Note: the PDK is modified. The flow below ran on ASAP7 with modified .lib files, in which the cells' delays, pin capacitances and power were randomly rescaled. The results are therefore not those of the original ASAP7. The other PDK files (.lef, .gds, wire RC) are unchanged.

File: src/rtl/reg_pipe_pkg.sv
// reg_pipe_pkg
//   Shared definitions for the reg_pipe elastic pipeline.
//   - RST_FILL    : fill bit for the default stage data reset value
//   - count_width : width of the occupancy counter, clog2(depth + 1)
package reg_pipe_pkg;

    localparam logic RST_FILL = 1'b0;

    function automatic int unsigned count_width(input int unsigned depth);
        return $clog2(depth + 1);
    endfunction

endpackage

File: src/rtl/reg_pipe_stage.sv
// reg_pipe_stage
//   One pipeline stage: a valid flag plus a payload register with a
//   load enable. The payload is only written when the incoming valid is
//   set, so bubbles passing through leave the stored data untouched.
//   Optional macro REG_PIPE_DATA_RST_EN: the payload register is also
//   loaded with RST_VAL on rst and flush_i. Without it the payload
//   register has no reset.
// Ports:
//   clk, rst     clock and synchronous active-high reset
//   flush_i      synchronous clear of the valid flag
//   load_i       stage accepts the upstream valid/data this cycle
//   up_valid_i   upstream valid
//   up_data_i    upstream payload
//   valid_o      stage holds valid data
//   data_o       stage payload
module reg_pipe_stage
    import reg_pipe_pkg::*;
#(
    parameter int unsigned        DWIDTH  = 32,
    parameter logic [DWIDTH-1:0]  RST_VAL = {DWIDTH{RST_FILL}}
) (
    input  logic              clk,
    input  logic              rst,
    input  logic              flush_i,
    input  logic              load_i,
    input  logic              up_valid_i,
    input  logic [DWIDTH-1:0] up_data_i,
    output logic              valid_o,
    output logic [DWIDTH-1:0] data_o
);

    logic              v_d, v_q;
    logic [DWIDTH-1:0] d_d, d_q;

    always_comb begin
        v_d = v_q;
        d_d = d_q;
        if (flush_i) begin
            v_d = 1'b0;
        end else if (load_i) begin
            v_d = up_valid_i;
            if (up_valid_i) begin
                d_d = up_data_i;
            end
        end
`ifdef REG_PIPE_DATA_RST_EN
        if (flush_i) begin
            d_d = RST_VAL;
        end
`endif
    end

    always_ff @(posedge clk) begin
        if (rst) begin
            v_q <= 1'b0;
        end else begin
            v_q <= v_d;
        end
    end

`ifdef REG_PIPE_DATA_RST_EN
    always_ff @(posedge clk) begin
        if (rst) begin
            d_q <= RST_VAL;
        end else begin
            d_q <= d_d;
        end
    end
`else
    // Payload deliberately has no reset; RST_VAL only matters with the macro.
    logic [DWIDTH-1:0] unused_rst_val;
    assign unused_rst_val = RST_VAL;

    always_ff @(posedge clk) begin
        d_q <= d_d;
    end
`endif

    assign valid_o = v_q;
    assign data_o  = d_q;

endmodule

File: src/rtl/reg_pipe.sv
// reg_pipe
//   Elastic DEPTH-stage pipeline register with valid/ready handshake,
//   per-stage bubble collapsing, synchronous flush and a registered
//   occupancy count. The last stage drives the outputs directly.
//   Optional macro REG_PIPE_DATA_RST_EN: stage data registers load
//   RST_VAL on rst/flush_i; otherwise out_data_o is only meaningful
//   while out_valid_o is set.
// Ports:
//   clk, rst      clock and synchronous active-high reset
//   in_valid_i    upstream data valid
//   in_data_i     upstream payload
//   in_ready_o    pipeline accepts in_data_i this cycle
//   out_valid_o   final stage holds valid data
//   out_data_o    final-stage payload
//   out_ready_i   downstream accepts this cycle
//   flush_i       synchronous discard of all in-flight entries
//   count_o       number of valid stages (registered)
module reg_pipe
    import reg_pipe_pkg::*;
#(
    parameter int unsigned        DWIDTH  = 32,
    parameter int unsigned        DEPTH   = 2,
    parameter logic [DWIDTH-1:0]  RST_VAL = {DWIDTH{RST_FILL}}
) (
    input  logic                            clk,
    input  logic                            rst,
    input  logic                            in_valid_i,
    input  logic [DWIDTH-1:0]               in_data_i,
    output logic                            in_ready_o,
    output logic                            out_valid_o,
    output logic [DWIDTH-1:0]               out_data_o,
    input  logic                            out_ready_i,
    input  logic                            flush_i,
    output logic [count_width(DEPTH)-1:0]   count_o
);

    localparam int unsigned CW = count_width(DEPTH);

    logic [DEPTH-1:0]  v;
    logic [DWIDTH-1:0] d [DEPTH];
    logic [DEPTH:0]    rdy;

    // Ready ripples from the output back to the input; built in one
    // procedural loop so each bit sees the already-updated bit above it.
    always_comb begin
        rdy        = '0;
        rdy[DEPTH] = out_ready_i;
        for (int unsigned i = 0; i < DEPTH; i++) begin
            rdy[DEPTH-1-i] = !v[DEPTH-1-i] || rdy[DEPTH-i];
        end
    end

    for (genvar k = 0; k < DEPTH; k++) begin : g_stage
        if (k == 0) begin : g_first
            reg_pipe_stage #(
                .DWIDTH  (DWIDTH),
                .RST_VAL (RST_VAL)
            ) u_stage (
                .clk        (clk),
                .rst        (rst),
                .flush_i    (flush_i),
                .load_i     (rdy[k]),
                .up_valid_i (in_valid_i),
                .up_data_i  (in_data_i),
                .valid_o    (v[k]),
                .data_o     (d[k])
            );
        end else begin : g_next
            reg_pipe_stage #(
                .DWIDTH  (DWIDTH),
                .RST_VAL (RST_VAL)
            ) u_stage (
                .clk        (clk),
                .rst        (rst),
                .flush_i    (flush_i),
                .load_i     (rdy[k]),
                .up_valid_i (v[k-1]),
                .up_data_i  (d[k-1]),
                .valid_o    (v[k]),
                .data_o     (d[k])
            );
        end
    end

    assign in_ready_o  = rdy[0] && !flush_i;
    assign out_valid_o = v[DEPTH-1];
    assign out_data_o  = d[DEPTH-1];

    logic          in_xfer, out_xfer;
    logic [CW-1:0] count_d, count_q;

    assign in_xfer  = in_valid_i && in_ready_o;
    assign out_xfer = out_valid_o && out_ready_i;

    always_comb begin
        count_d = count_q;
        if (flush_i) begin
            count_d = '0;
        end else if (in_xfer && !out_xfer) begin
            count_d = count_q + CW'(1);
        end else if (out_xfer && !in_xfer) begin
            count_d = count_q - CW'(1);
        end
    end

    always_ff @(posedge clk) begin
        if (rst) begin
            count_q <= '0;
        end else begin
            count_q <= count_d;
        end
    end

    assign count_o = count_q;

endmodule

File: config.mk
export PLATFORM = asap7
export DESIGN_NAME = reg_pipe
export DESIGN_NICKNAME = d
export VERILOG_FILES = /design/src/rtl/reg_pipe_pkg.sv /design/src/rtl/reg_pipe_stage.sv /design/src/rtl/reg_pipe.sv
export SDC_FILE = /design/constraint.sdc
export NUM_CORES = 1
export LEC_CHECK = 0
export BUFFER_PORTS_ARGS = -buffer_cell BUFx2_ASAP7_75t_R
export CAP_MARGIN = 20
export CORE_ASPECT_RATIO = 0.8
export CORE_UTILIZATION = 29
export CORNER = TC
export DETAILED_ROUTE_END_ITERATION = 10
export PLACE_DENSITY_LB_ADDON = 0.2
export SLEW_MARGIN = 15
export SYNTH_ARGS = -nofsm -noshare
export SYNTH_HDL_FRONTEND = slang
export SYNTH_HIERARCHICAL = 1
export SYNTH_MINIMUM_KEEP_SIZE = 0
export SYNTH_SLANG_ARGS = --single-unit
export TC_NLDM_LIB_FILES = /design/modified/asap7sc7p5t_AO_RVT_TT_nldm_211120.lib /design/modified/asap7sc7p5t_INVBUF_RVT_TT_nldm_220122.lib /design/modified/asap7sc7p5t_OA_RVT_TT_nldm_211120.lib /design/modified/asap7sc7p5t_SIMPLE_RVT_TT_nldm_211120.lib /design/modified/asap7sc7p5t_SEQ_RVT_TT_nldm_220123.lib
export TNS_END_PERCENT = 20
File: constraint.sdc
# times in ps, capacitances in fF
create_clock -name clk -period 492 [get_ports clk]
set_input_delay 24.6 -clock clk [delete_from_list [all_inputs] [get_ports clk]]
set_output_delay 24.6 -clock clk [all_outputs]
set_load 1 [all_outputs]
File: asap7_excerpts/config.mk
# Excerpt of asap7/config.mk
# The design's config.mk overrides what is set with ?=.
export DONT_USE_CELLS          = *x1p*_ASAP7* *xp*_ASAP7*
export DONT_USE_CELLS          += SDF* ICG*
export IO_PLACER_H             ?= M4
export IO_PLACER_V             ?= M5
export MIN_ROUTING_LAYER       ?= M2
export MIN_CLK_ROUTING_LAYER   ?= M4
export MAX_ROUTING_LAYER       ?= M7
File: asap7_excerpts/tech.lef
# Excerpt of asap7/lef/asap7_tech_1x_201209.lef
LAYER M2
  TYPE ROUTING ;
  DIRECTION HORIZONTAL ;
  WIDTH 0.018 ;
  PITCH 0.045 0.036 ;
END M2
LAYER M3
  TYPE ROUTING ;
  DIRECTION VERTICAL ;
  PITCH 0.036 ;
  WIDTH 0.018 ;
END M3
LAYER M4
  TYPE ROUTING ;
  DIRECTION HORIZONTAL ;
  PITCH 0.048 ;
  WIDTH 0.024 ;
END M4
LAYER M5
  TYPE ROUTING ;
  DIRECTION VERTICAL ;
  PITCH 0.048 ;
  WIDTH 0.024 ;
END M5
LAYER M6
  TYPE ROUTING ;
  DIRECTION HORIZONTAL ;
  PITCH 0.064 ;
  WIDTH 0.032 ;
END M6
LAYER M7
  TYPE ROUTING ;
  DIRECTION VERTICAL ;
  PITCH 0.064 ;
  WIDTH 0.032 ;
  TYPE ROUTING ;
  DIRECTION VERTICAL ;
END M7
# Excerpt of asap7/lef/asap7sc7p5t_28_R_1x_220121a.lef
SITE asap7sc7p5t
  CLASS CORE ;
  SIZE 0.054 BY 0.270 ;
END asap7sc7p5t
File: asap7_excerpts/setRC.tcl
# Excerpt of asap7/setRC.tcl
# Resistance in kohm and capacitance in fF, per um of wire. Final timing uses extracted values instead.
set_layer_rc -layer M2 -resistance 4.62311E-02 -capacitance 1.84542E-01
set_layer_rc -layer M3 -resistance 3.63251E-02 -capacitance 1.53955E-01
set_layer_rc -layer M4 -resistance 2.03083E-02 -capacitance 1.89434E-01
set_layer_rc -layer M5 -resistance 1.93005E-02 -capacitance 1.71593E-01
set_layer_rc -layer M6 -resistance 1.18619E-02 -capacitance 1.76146E-01
set_layer_rc -layer M7 -resistance 1.25311E-02 -capacitance 1.47030E-01
set_wire_rc -signal -resistance 3.23151E-02 -capacitance 1.73323E-01
set_wire_rc -clock -resistance 5.13971E-02 -capacitance 1.44549E-01
File: asap7_excerpts/modified/cells.lib
/* modified .lib (not the original values) */
/* Excerpt of the modified library that the flow read. It holds, for a selection of cell families,
   the type with the most total area after synthesis of run 1. It also covers part of the worst
   setup path after layout of run 1. Some of that path's arcs have their delay table, with only the
   index points near the path's slews and loads. The other tables are samples, cut to their first
   index points. Units and nominal conditions, the same in each file, are given once. Other cells,
   attributes and tables are omitted. */
/* /design/modified/asap7sc7p5t_AO_RVT_TT_nldm_211120.lib (modified) */
library (asap7sc7p5t_AO_RVT_TT_nldm_211120) {
  delay_model : table_lookup;
  capacitive_load_unit (1,ff);
  leakage_power_unit : "1pW";
  time_unit : "1ps";
  voltage_unit : "1V";
  input_threshold_pct_fall : 50;
  input_threshold_pct_rise : 50;
  nom_voltage : 0.7;
  output_threshold_pct_fall : 50;
  output_threshold_pct_rise : 50;
  slew_lower_threshold_pct_fall : 10;
  slew_lower_threshold_pct_rise : 10;
  slew_upper_threshold_pct_fall : 90;
  slew_upper_threshold_pct_rise : 90;
  lu_table_template (delay_template_7x7_x1) {
    variable_1 : input_net_transition;
    variable_2 : total_output_net_capacitance;
  }
  cell (AOI211x1_ASAP7_75t_R) {
    area : 0.17496;
    leakage_power () {
      value : 107.843;
    }
    pin (Y) {
      direction : output;
      function : "(!A1 * !B * !C) + (!A2 * !B * !C)";
      max_capacitance : 46.08;
      timing () {
        related_pin : "A1";
        timing_sense : negative_unate;
        timing_type : combinational;
        cell_rise (delay_template_7x7_x1) {
          index_1 ("5, 10, 20");
          index_2 ("0.72, 1.44");
          values ( \
            "19.7948, 26.0473", \
            "21.7363, 28.0056", \
            "24.9655, 31.3109" \
          );
        }
      }
    }
    pin (A1) {
      direction : input;
      capacitance : 0.837779;
    }
    pin (A2) {
      direction : input;
      capacitance : 0.923159;
    }
    pin (B) {
      direction : input;
      capacitance : 0.898285;
    }
    pin (C) {
      direction : input;
      capacitance : 0.983474;
    }
  }
}
/* /design/modified/asap7sc7p5t_INVBUF_RVT_TT_nldm_220122.lib (modified) */
library (asap7sc7p5t_INVBUF_RVT_TT_nldm_211120) {
  lu_table_template (delay_template_7x7_x1) {
    variable_1 : input_net_transition;
    variable_2 : total_output_net_capacitance;
  }
  cell (BUFx6f_ASAP7_75t_R) {
    area : 0.1458;
    leakage_power () {
      value : 511.59;
    }
    pin (Y) {
      direction : output;
      function : "A";
      max_capacitance : 184.32;
      timing () {
        related_pin : "A";
        timing_sense : positive_unate;
        timing_type : combinational;
        cell_rise (delay_template_7x7_x1) {
          index_1 ("5, 10, 20");
          index_2 ("2.88, 5.76, 11.52");
          values ( \
            "25.8525, 30.1143, 37.5987", \
            "28.899, 33.1521, 40.6472", \
            "34.7169, 38.9527, 46.4167" \
          );
        }
      }
    }
    pin (A) {
      direction : input;
      capacitance : 1.10664;
    }
  }
  cell (INVx1_ASAP7_75t_R) {
    area : 0.04374;
    leakage_power () {
      value : 45.0197;
    }
    pin (Y) {
      direction : output;
      function : "!A";
      max_capacitance : 46.08;
      timing () {
        related_pin : "A";
        timing_sense : negative_unate;
        timing_type : combinational;
        cell_rise (delay_template_7x7_x1) {
          index_1 ("20, 40");
          index_2 ("2.88, 5.76");
          values ( \
            "32.8051, 50.3091", \
            "43.766, 61.9409" \
          );
        }
        cell_fall (delay_template_7x7_x1) {
          index_1 ("20, 40, 80");
          index_2 ("0.72, 1.44, 2.88");
          values ( \
            "15.6645, 20.7302, 28.5226", \
            "20.567, 27.625, 38.104", \
            "26.9041, 36.7627, 51.4547" \
          );
        }
      }
    }
    pin (A) {
      direction : input;
      capacitance : 0.706718;
    }
  }
}
/* /design/modified/asap7sc7p5t_OA_RVT_TT_nldm_211120.lib (modified) */
library (asap7sc7p5t_OA_RVT_TT_nldm_211120) {
  lu_table_template (delay_template_7x7_x1) {
    variable_1 : input_net_transition;
    variable_2 : total_output_net_capacitance;
  }
  power_lut_template (power_template_7x7_x1) {
    variable_1 : input_transition_time;
    variable_2 : total_output_net_capacitance;
  }
  cell (OA21x2_ASAP7_75t_R) {
    area : 0.10206;
    leakage_power () {
      value : 160.04;
    }
    pin (Y) {
      direction : output;
      function : "(A1 * B) + (A2 * B)";
      max_capacitance : 92.16;
      timing () {
        related_pin : "A2";
        timing_sense : positive_unate;
        timing_type : combinational;
        cell_fall (delay_template_7x7_x1) {
          index_1 ("80, 160, 320");
          index_2 ("1.44, 2.88");
          values ( \
            "77.2724, 83.9281", \
            "99.0707, 106.222", \
            "128.663, 136.72" \
          );
        }
      }
      internal_power () {
        related_pin : "B";
        when : "(!A1 * A2)";
        rise_power (power_template_7x7_x1) {
          index_1 ("5, 10, 20");
          index_2 ("1.44, 2.88, 5.76");
          values ( \
            "0.104696, 0.109755, 0.114888", \
            "0.102464, 0.10737, 0.112635", \
            "0.0999412, 0.102213, 0.10793" \
          );
        }
      }
    }
    pin (A1) {
      direction : input;
      capacitance : 0.532497;
    }
    pin (A2) {
      direction : input;
      capacitance : 0.561495;
    }
    pin (B) {
      direction : input;
      capacitance : 0.549748;
    }
  }
}
/* /design/modified/asap7sc7p5t_SIMPLE_RVT_TT_nldm_211120.lib (modified) */
library (asap7sc7p5t_SIMPLE_RVT_TT_nldm_211120) {
  lu_table_template (delay_template_7x7_x1) {
    variable_1 : input_net_transition;
    variable_2 : total_output_net_capacitance;
  }
  power_lut_template (power_template_7x7_x1) {
    variable_1 : input_transition_time;
    variable_2 : total_output_net_capacitance;
  }
  cell (AND2x4_ASAP7_75t_R) {
    area : 0.1458;
    leakage_power () {
      value : 302.569;
    }
    pin (Y) {
      direction : output;
      function : "(A * B)";
      max_capacitance : 184.32;
    }
    pin (A) {
      direction : input;
      capacitance : 1.20693;
    }
    pin (B) {
      direction : input;
      capacitance : 1.16397;
    }
  }
  cell (AND3x1_ASAP7_75t_R) {
    area : 0.08748;
    pin (Y) {
      direction : output;
      function : "(A * B * C)";
      max_capacitance : 46.08;
      timing () {
        related_pin : "B";
        timing_sense : positive_unate;
        timing_type : combinational;
        cell_rise (delay_template_7x7_x1) {
          index_1 ("40, 80, 160");
          index_2 ("2.88, 5.76");
          values ( \
            "44.3004, 57.2557", \
            "50.8248, 63.9752", \
            "59.8665, 73.1018" \
          );
        }
      }
    }
    pin (A) {
      direction : input;
      capacitance : 0.695911;
    }
    pin (B) {
      direction : input;
      capacitance : 0.652558;
    }
    pin (C) {
      direction : input;
      capacitance : 0.651702;
    }
  }
  cell (NAND2x2_ASAP7_75t_R) {
    area : 0.1458;
    leakage_power () {
      value : 153.276;
    }
    pin (Y) {
      direction : output;
      function : "(!A) + (!B)";
      max_capacitance : 92.16;
      timing () {
        related_pin : "B";
        timing_sense : negative_unate;
        timing_type : combinational;
        cell_rise (delay_template_7x7_x1) {
          index_1 ("40, 80, 160");
          index_2 ("5.76, 11.52, 23.04");
          values ( \
            "31.5862, 44.1124, 68.0762", \
            "42.955, 58.8029, 83.8702", \
            "59.0388, 81.2959, 113.979" \
          );
        }
      }
    }
    pin (A) {
      direction : input;
      capacitance : 1.76829;
    }
    pin (B) {
      direction : input;
      capacitance : 1.87636;
    }
  }
  cell (NOR2x2_ASAP7_75t_R) {
    area : 0.1458;
    pin (Y) {
      direction : output;
      function : "(!A * !B)";
      max_capacitance : 92.16;
      timing () {
        related_pin : "B";
        timing_sense : negative_unate;
        timing_type : combinational;
        cell_fall (delay_template_7x7_x1) {
          index_1 ("40, 80, 160");
          index_2 ("23.04, 46.08, 92.16");
          values ( \
            "71.3255, 119.51, 216", \
            "90.2154, 138.594, 234.686", \
            "121.525, 175.578, 272.163" \
          );
        }
      }
    }
    pin (A) {
      direction : input;
      capacitance : 2.39418;
    }
    pin (B) {
      direction : input;
      capacitance : 2.54303;
    }
  }
  cell (NOR3x1_ASAP7_75t_R) {
    area : 0.16038;
    leakage_power () {
      value : 118.044;
    }
    pin (Y) {
      direction : output;
      function : "(!A * !B * !C)";
      max_capacitance : 46.08;
    }
    pin (A) {
      direction : input;
      capacitance : 1.63164;
    }
    pin (B) {
      direction : input;
      capacitance : 1.58498;
    }
    pin (C) {
      direction : input;
      capacitance : 1.53165;
    }
  }
  cell (OR3x1_ASAP7_75t_R) {
    area : 0.08748;
    leakage_power () {
      value : 138.301;
    }
    pin (Y) {
      direction : output;
      function : "(A) + (B) + (C)";
      max_capacitance : 46.08;
      timing () {
        related_pin : "A";
        timing_sense : positive_unate;
        timing_type : combinational;
        cell_rise (delay_template_7x7_x1) {
          index_1 ("5, 10");
          index_2 ("0.72, 1.44");
          values ( \
            "17.03, 20.9472", \
            "19.1749, 23.0847" \
          );
        }
      }
      internal_power () {
        related_pin : "C";
        rise_power (power_template_7x7_x1) {
          index_1 ("5, 10");
          index_2 ("0.72, 1.44, 2.88");
          values ( \
            "0.0666529, 0.0694416, 0.0718476", \
            "0.0641954, 0.0669323, 0.0697749" \
          );
        }
      }
    }
    pin (A) {
      direction : input;
      capacitance : 0.697981;
    }
    pin (B) {
      direction : input;
      capacitance : 0.652613;
    }
    pin (C) {
      direction : input;
      capacitance : 0.652951;
    }
  }
  cell (XNOR2x2_ASAP7_75t_R) {
    area : 0.16038;
    leakage_power () {
      value : 215.249;
    }
    pin (Y) {
      direction : output;
      function : "(A * B) + (!A * !B)";
      max_capacitance : 92.16;
      timing () {
        related_pin : "A";
        timing_sense : positive_unate;
        timing_type : combinational;
        when : "B";
        cell_rise (delay_template_7x7_x1) {
          index_1 ("5, 10, 20");
          index_2 ("1.44, 2.88");
          values ( \
            "27.7067, 32.3826", \
            "29.1675, 33.8428", \
            "32.012, 36.6718" \
          );
        }
      }
    }
    pin (A) {
      direction : input;
      capacitance : 0.982382;
    }
    pin (B) {
      direction : input;
      capacitance : 0.949751;
    }
  }
}
/* /design/modified/asap7sc7p5t_SEQ_RVT_TT_nldm_220123.lib (modified) */
library (asap7sc7p5t_SEQ_RVT_TT_nldm_220123) {
  lu_table_template (delay_template_7x7) {
    variable_1 : input_net_transition;
    variable_2 : total_output_net_capacitance;
  }
  power_lut_template (passive_power_template_7x1) {
    variable_1 : input_transition_time;
  }
  cell (DFFHQNx1_ASAP7_75t_R) {
    area : 0.2916;
    leakage_power () {
      value : 330.821;
    }
    pin (QN) {
      direction : output;
      function : "IQN";
      max_capacitance : 46.08;
      timing () {
        related_pin : "CLK";
        timing_sense : non_unate;
        timing_type : rising_edge;
        cell_fall (delay_template_7x7) {
          index_1 ("40, 80, 160");
          index_2 ("0.72, 1.44, 2.88");
          values ( \
            "58.8465, 64.3323, 73.0612", \
            "66.9398, 72.4557, 81.1894", \
            "77.9318, 83.4113, 92.1414" \
          );
        }
      }
    }
    pin (CLK) {
      direction : input;
      capacitance : 0.650388;
      internal_power () {
        when : "(!D * !QN)";
        fall_power (passive_power_template_7x1) {
          index_1 ("5, 10, 20");
          values ( \
            "0.31561, 0.313723, 0.310478" \
          );
        }
      }
    }
    pin (D) {
      direction : input;
      capacitance : 0.765586;
    }
    ff (IQN,IQNN) {
      clocked_on : "CLK";
      next_state : "!D";
    }
  }
}
(results with the modified .lib)
; The excerpt's cells in the synthesized netlist of run 1
[synth_cells_by_type]
columns = cell, n, area_um2
row1 = DFFHQNx1, 68, 19.829
row2 = OA21x2, 68, 6.940
row3 = OR3x1, 64, 5.599
row4 = INVx1, 72, 3.149
row5 = BUFx6f, 10, 1.458
row6 = AOI211x1, 2, 0.350
row7 = NOR3x1, 2, 0.321
row8 = NAND2x2, 2, 0.292
row9 = NOR2x2, 2, 0.292
row10 = XNOR2x2, 1, 0.160
row11 = AND2x4, 1, 0.146
row12 = AND3x1, 1, 0.087
row13 = types not in the excerpt (8), 19, 2.260
row14 = total, 312, 40.882

; Cell delays on the worst setup path of the routed design of run 1
; Extracted parasitics: loads include the wires, and delays are computed at the effective capacitance, not at the whole load.
[layout_launch]
path_type = register -> register
launch_clock_arrival_ps = 117.5
[layout_arcs]
columns = cell, pins, edge_in_out, input_wire_delay_ps, input_slew_ps, fanout, load_cap_fF, cell_delay_ps, out_arrival_ps
row1 = DFFHQNx1, CLK -> QN, rise -> fall, 0.0, 44.9, 2, 1.38, 64.8, 182.3
row2 = INVx1, A -> Y, fall -> rise, 0.1, 25.5, 5, 4.81, 47.6, 229.9
row3 = AND3x1, B -> Y, rise -> rise, 0.3, 74.1, 4, 4.56, 57.4, 287.6
row4 = INVx1, A -> Y, rise -> fall, 0.2, 52.0, 2, 2.55, 39.3, 327.1
row5 = NAND2x2, B -> Y, fall -> rise, 0.2, 45.4, 18, 17.16, 56.6, 383.9
row6 = NOR2x2, B -> Y, rise -> fall, 1.8, 92.7, 32, 23.50, 93.6, 479.3
row7 = OA21x2, A2 -> Y, fall -> fall, 7.3, 163.0, 1, 0.83, 96.6, 583.2
[layout_capture]
arrival_time_ps = 583.2
t_required_ps = 607.3
slack_ps = 24.1

(results with the modified .lib)
==> results.toml, run 1 <==
[timing]
fmax_ghz = 2.14
setup_viol = 0
fin_crit_sh_pct = 95.1
rsz0062_at_grt = "no"
min_period_ps = 468
slew_violations = 0
finalHoldViolCount = 0
worst_pin_slew_ps = 197
fin_tns_setup_ps = 0
relSlewSlack_pct = 38.6
skew_ps = 6.22
timing.hold.ws_ps = 11.5

[drt]
drtAntennaViolNets = 0
avgRoutedWirePerCell_um = 1.58
initialDrtViolationCount = 28
vias = 2827
via_per_inst = 5.70
dr.pass1.iters = 4
drc = 0
routed_wl_um = 785

[worst_setup_path]
crit_required_ps = 607
crit_start = "g_stage[1].g_next.u_stage/valid_o$_SDFFE_PP0P_"
critPathArrivalTime_ps = 583
reg2reg_from = "g_stage[1].g_next.u_stage/valid_o$_SDFFE_PP0P_"
timing.critical_path.to = "g_stage[0].g_first.u_stage/data_o[21]$_DFFE_PP_"
worst-path-buf-inv = 2
r2r_end = "g_stage[0].g_first.u_stage/data_o[21]$_DFFE_PP_"
max_stage_delay_ps = 97
cp_cell_sequence = "INVx1 > AND3x1 > INVx1 > NAND2x2 > NOR2x2 > OA21x2"
path_delay_family = "simple AND/OR/NAND/NOR gates"
reg2reg_depth = 6
critical_path_class = "flop to flop"
cp-end-kind = "flop"
cp_max_fo = 32
cp_num_cells = 6
cp-start-kind = "flop"
cp_slowest_cell = "OA21x2"
r2r_slack_ps = 24
cpMostUsedCell = "INVx1"

[synth]
netlist_area_um2 = 40.9
ys.warnings.count = 34
synth_cell_type_count = 20
syn_area_per_cell_um2 = 0.131
syn_inst = 312
synth_seq_area_share_pct = 48.5
syn_nets = 349
ys_seq_elements = 68

[placed_design]
place_congestion = 0.529
place_area_um2 = 46.0
port_buffers = 72
hpwl_um = 528
place_inst = 445

[cts]
clk_pin_slew_ps = 47
cts_setup_buffers = 0
cts_tree = "done"
cts.sinks = 68
clock_latency_ps = 118
clockRootBuffer = "BUFx4"
clock_path_buffers = 2
cts_buffers = 9
htreeDepth = 3

[worst_hold_path]
hp-start = "in_data_i[8]"
hold_class = "primary input to flop"

[power]
ir_worst_vdd_mv = 1.57
power.density_mw_per_mm2 = 6180
p_total_w = 0.000309
cellLeakagePower_nw = 51.7

[die]
start_util_pct = 29.3
die_area_um2 = 193
die_y_um = 12.6
num_rows = 39
core-area_um2 = 139
ios = 73
die_w_um = 15.3

[grt]
grt_pass1_wl_um = 1270
overflow = 0
grt_max_degree = 41
grt_pass1_vias = 2778
track_usage_pct = 5.18

[cells_and_area]
fin_nets = 451
stdcell_area_um2 = 50.0
area_growth_syn_to_layout_pct = 22.2
drive_gt1_share_pct = 48.6
num_antenna_cells = 0
mostFrequentLayoutCells = "BUFx2 (107), INVx1 (72), OA21x2 (68), DFFHQNx1 (68), OR3x1 (64)"
final_cells = 496
final_common_cell = "BUFx2"

[status]
outcome = "finished, final reports clean"

[flow_run]
cap_violations = 0
timing repair:
action	4_1_cts	5_1_grt
setup endpoints to repair	0	0
resized for setup	0	0
hold buffers	36	0
hold endpoints to repair	36	0
cells by family (layout without fill, tap and decap cells):
| kind of cell | count (synthesis) | after routing | synth area share, % |
|---|---|---|---|
| buffers and inverters | 92 | 198 | 14.7 |
| and+or+nand+nor | 79 | 79 | 18.0 |
| AOI/OAI and AO/OA | 72 | 72 | 18.4 |
| DFF | 68 | 68 | 48.5 |
| xor gates and xnor gates | 1 | 1 | 0.392 |
power breakdown:
group / internal (W) / switching, W
combinational: 0.0000388 / 0.0000466
sequential: 0.000113 / 0.00000871
clock: 0.0000288 / 0.0000726
worst min path at each step:
stage / end / slack, ps / depth (start not counted)
floorplan: g_stage[0].g_first.u_stage/valid_o$_SDFFE_PP0P_ / 24 / 1
global placement: g_stage[1].g_next.u_stage/valid_o$_SDFFE_PP0P_ / 70 / 2
detailed placement: g_stage[0].g_first.u_stage/valid_o$_SDFFE_PP0P_ / 69 / 2
CTS: count_o[0]$_SDFFE_PP0P_ / 6 / 4
global route: g_stage[0].g_first.u_stage/data_o[16]$_DFFE_PP_ / 4 / 4
finish: g_stage[0].g_first.u_stage/data_o[8]$_DFFE_PP_ / 12 / 4
final cells by class:
type	instances	area, µm²
clock inverter	6	0.467
timing repair buffer	111	8.28
multi-input combinational	152	15.0
tap	78	2.27
sequential	68	19.8
fill	693	89.3
inverter	72	3.15
clock buffer	9	0.919
state kept, by name, indices dropped and copies added (netlist names):
signal,count
g_stage.g_first.u_stage/data_o,32
g_stage.g_next.u_stage/data_o,32
count_o,2
g_stage.g_next.u_stage/valid_o,1
g_stage.g_first.u_stage/valid_o,1
Yosys cell counts:
master / instances / share of area [%]
INVx1: 72 / 7.7
DFFHQNx1: 68 / 49
OA21x2: 68 / 17
OR3x1: 64 / 14
BUFx6f: 10 / 3.6
BUFx4f: 6 / 1.7
BUFx8: 4 / 1.7
AOI211x1: 2 / 0.86
NAND2x1: 2 / 0.43
NAND2x2: 2 / 0.71
NOR2x1: 2 / 0.43
NOR2x2: 2 / 0.71
NOR3x1: 2 / 0.78
OR2x2: 2 / 0.43
AND2x4: 1 / 0.36
AND3x1: 1 / 0.21
AND4x1: 1 / 0.25
OA211x2: 1 / 0.29
OAI21x1: 1 / 0.29
XNOR2x2: 1 / 0.39
metal layers:
metal  vias up  global-route usage (%)  wire, µm
M1        1194                       -         -
M2        1457                    12.5       370
M3         134                    8.53       308
M4          42                    2.99        77
M5           0                    1.76        28
M6           0                       0         0
M7           -                       0         0
worst reg2reg max path, stage by stage (launching register included):
cell and delay [ps]:
DFFHQNx1 65, INVx1 48, AND3x1 58, INVx1 40, NAND2x2 57, NOR2x2 95
OA21x2 104
through the flow:
stage | utilization, % | setup slack, ps
floorplan | - | 117
global placement | 33.0 | 38.2
detailed placement | 33.0 | 30.1
CTS | 35.9 | 22.1
global route | 35.9 | 3.26
finish | 35.9 | 24.1
Note: power is estimated with default switching activity, not from simulation.
==> inputs of run 2 (changes only) <==
==> constraint.sdc (replaced) <==
# times in ps, capacitances in fF
create_clock -name clk -period 567 [get_ports clk]
set_input_delay 28.35 -clock clk [delete_from_list [all_inputs] [get_ports clk]]
set_output_delay 28.35 -clock clk [all_outputs]
set_load 1 [all_outputs]
(results with the modified .lib)
==> run 2 against run 1 <==
- clock skew is 0.96 ps higher
- sequential cell count stayed put
- setup slack better by 28 ps
- global-route usage hardly changed
- sequential share of layout area hardly changed
- critical path type unchanged
- first-iteration DRC count is 3.6% higher
- largest power group unchanged
- cell area hardly changed
- fmax is 9.1% lower
- combinational power is 14% lower
- via count is 1.6% lower
- critical path depth stayed put
- total power is 9.1% lower
==> results.toml, run 2 (synthesis gave the netlist of run 1 again) <==
[power]
combPwrFrac_pct = 26.2
p_sw_share_pct = 43.1
p_total_w = 0.000281
power.density_mw_per_mm2 = 5620
p_int_w = 0.000160
cellLeakagePower_nw = 51.5
ir_worst_vdd_mv = 1.64
p_clk_share_pct = 36.0
seq_power_share_pct = 37.8
p_sw_w = 0.000121

[timing]
finalHoldViolCount = 0
relSlewSlack_pct = 44.4
rsz0062_at_grt = "no"
fin_ws_ps = 52.1
worst_pin_slew_ps = 178
setup_viol = 0
slew_violations = 0
skew_ps = 7.18
fin_tns_setup_ps = 0
fmax_ghz = 1.94
fin_crit_sh_pct = 90.8
min_period_ps = 515

[cts]
cts_tree = "done"
clock_latency_ps = 121
clock_path_buffers = 2
htreeDepth = 3
clockRootBuffer = "BUFx4"
cts_setup_buffers = 0
post_cts_resized = 0
cts_buffers = 9
clk_pin_slew_ps = 51
cts_hold_buf = 36
cts.sinks = 68

[cells_and_area]
mostFrequentLayoutCells = "BUFx2 (107), INVx1 (72), OA21x2 (68), DFFHQNx1 (68), OR3x1 (64)"
num_antenna_cells = 0
fin_nets = 449
area_growth_syn_to_layout_pct = 22.1
final_common_cell = "BUFx2"
drive_gt1_share_pct = 48.4
stdcell_area_um2 = 49.9

[placed_design]
port_buffers = 72
pre_cts_ws_ps = 53.4
hpwl_um = 510
place_congestion = 0.524
place_area_um2 = 45.7

[drt]
drc = 0
routed_wl_um = 766
vias = 2782
dr.pass1.iters = 3
avgRoutedWirePerCell_um = 1.55
drtAntennaViolNets = 0
via_per_inst = 5.62
initialDrtViolationCount = 29

[die]
die_y_um = 12.6
start_util_pct = 29.3
core-area_um2 = 139
num_rows = 39
die_area_um2 = 193
die_w_um = 15.3
ios = 73

[grt]
grt_max_degree = 41
track_usage_pct = 5.20
overflow = 0
grt_pass1_wl_um = 1280
grt_pass1_vias = 2777

[worst_hold_path]
hold_class = "primary input to flop"

[status]
outcome = "finished, final reports clean"

[worst_setup_path]
cp-start-kind = "flop"
cp-end-kind = "flop"
critical_path_class = "flop to flop"
crit_required_ps = 686
critPathArrivalTime_ps = 634
cp_max_fo = 34
r2r_slack_ps = 52

[flow_run]
cap_violations = 0
[run 2: changes by cell type in the layout (fill, tap and decap cells not counted), sizes merged]
cell and delta:
BUF -2, INV +1
[run 2: final timing paths]
| check | from | endpoint | cells past startpoint |
|---|---|---|---|
| setup / recovery | g_stage[1].g_next.u_stage/valid_o$_SDFFE_PP0P_ | g_stage[0].g_first.u_stage/data_o[26]$_DFFE_PP_ | 6 |
| hold / removal | in_valid_i | count_o[0]$_SDFFE_PP0P_ | 4 |
| setup reg to reg | g_stage[1].g_next.u_stage/valid_o$_SDFFE_PP0P_ | g_stage[0].g_first.u_stage/data_o[26]$_DFFE_PP_ | 6 |
| hold reg to reg | g_stage[1].g_next.u_stage/valid_o$_SDFFE_PP0P_ | g_stage[1].g_next.u_stage/valid_o$_SDFFE_PP0P_ | 2 |
[run 2: final cells by class]
class | instances | area, µm²
Clock buffer | 9 | 0.919
Clock inverter | 7 | 0.729
Fill cell | 713 | 89.4
Inverter | 72 | 3.15
Multi-Input combinational cell | 152 | 15.0
Sequential cell | 68 | 19.8
Tap cell | 78 | 2.27
Timing Repair Buffer | 109 | 7.99
[run 2: per-layer routing]
metal  wire, µm  global-route usage (%)
M5           29                    1.81
M2          348                    12.6
M7            0                       0
M3          318                    8.67
M6            0                       0
M4           68                    2.89
[run 2: power groups by stage]
stage                     Combinational, W  Sequential [W]  Clock, W
after floorplan                  0.0000509        0.000109         0
after global placement           0.0000710        0.000110         0
after detailed placement         0.0000711        0.000110         0
after CTS                        0.0000750        0.000106  0.000104
after global routing             0.0000796        0.000107  0.000108
final                            0.0000735        0.000106  0.000101
[run 2: metrics by stage]
step	hold WS, ps	instances	utilization (%)
after global routing	2.60	495	35.8
after global placement	73.3	443	32.8
after CTS	4.36	495	35.8
after detailed placement	73.5	443	32.8
after floorplan	28.0	312	-
final	9.08	495	35.8
[run 2: critical path, stage by stage (launching register included)]
cell and delay, ps:
DFFHQNx1 66, INVx1 47, AND3x1 57, INVx1 39
NAND2x2 79, NOR2x2 118, OA21x2 95
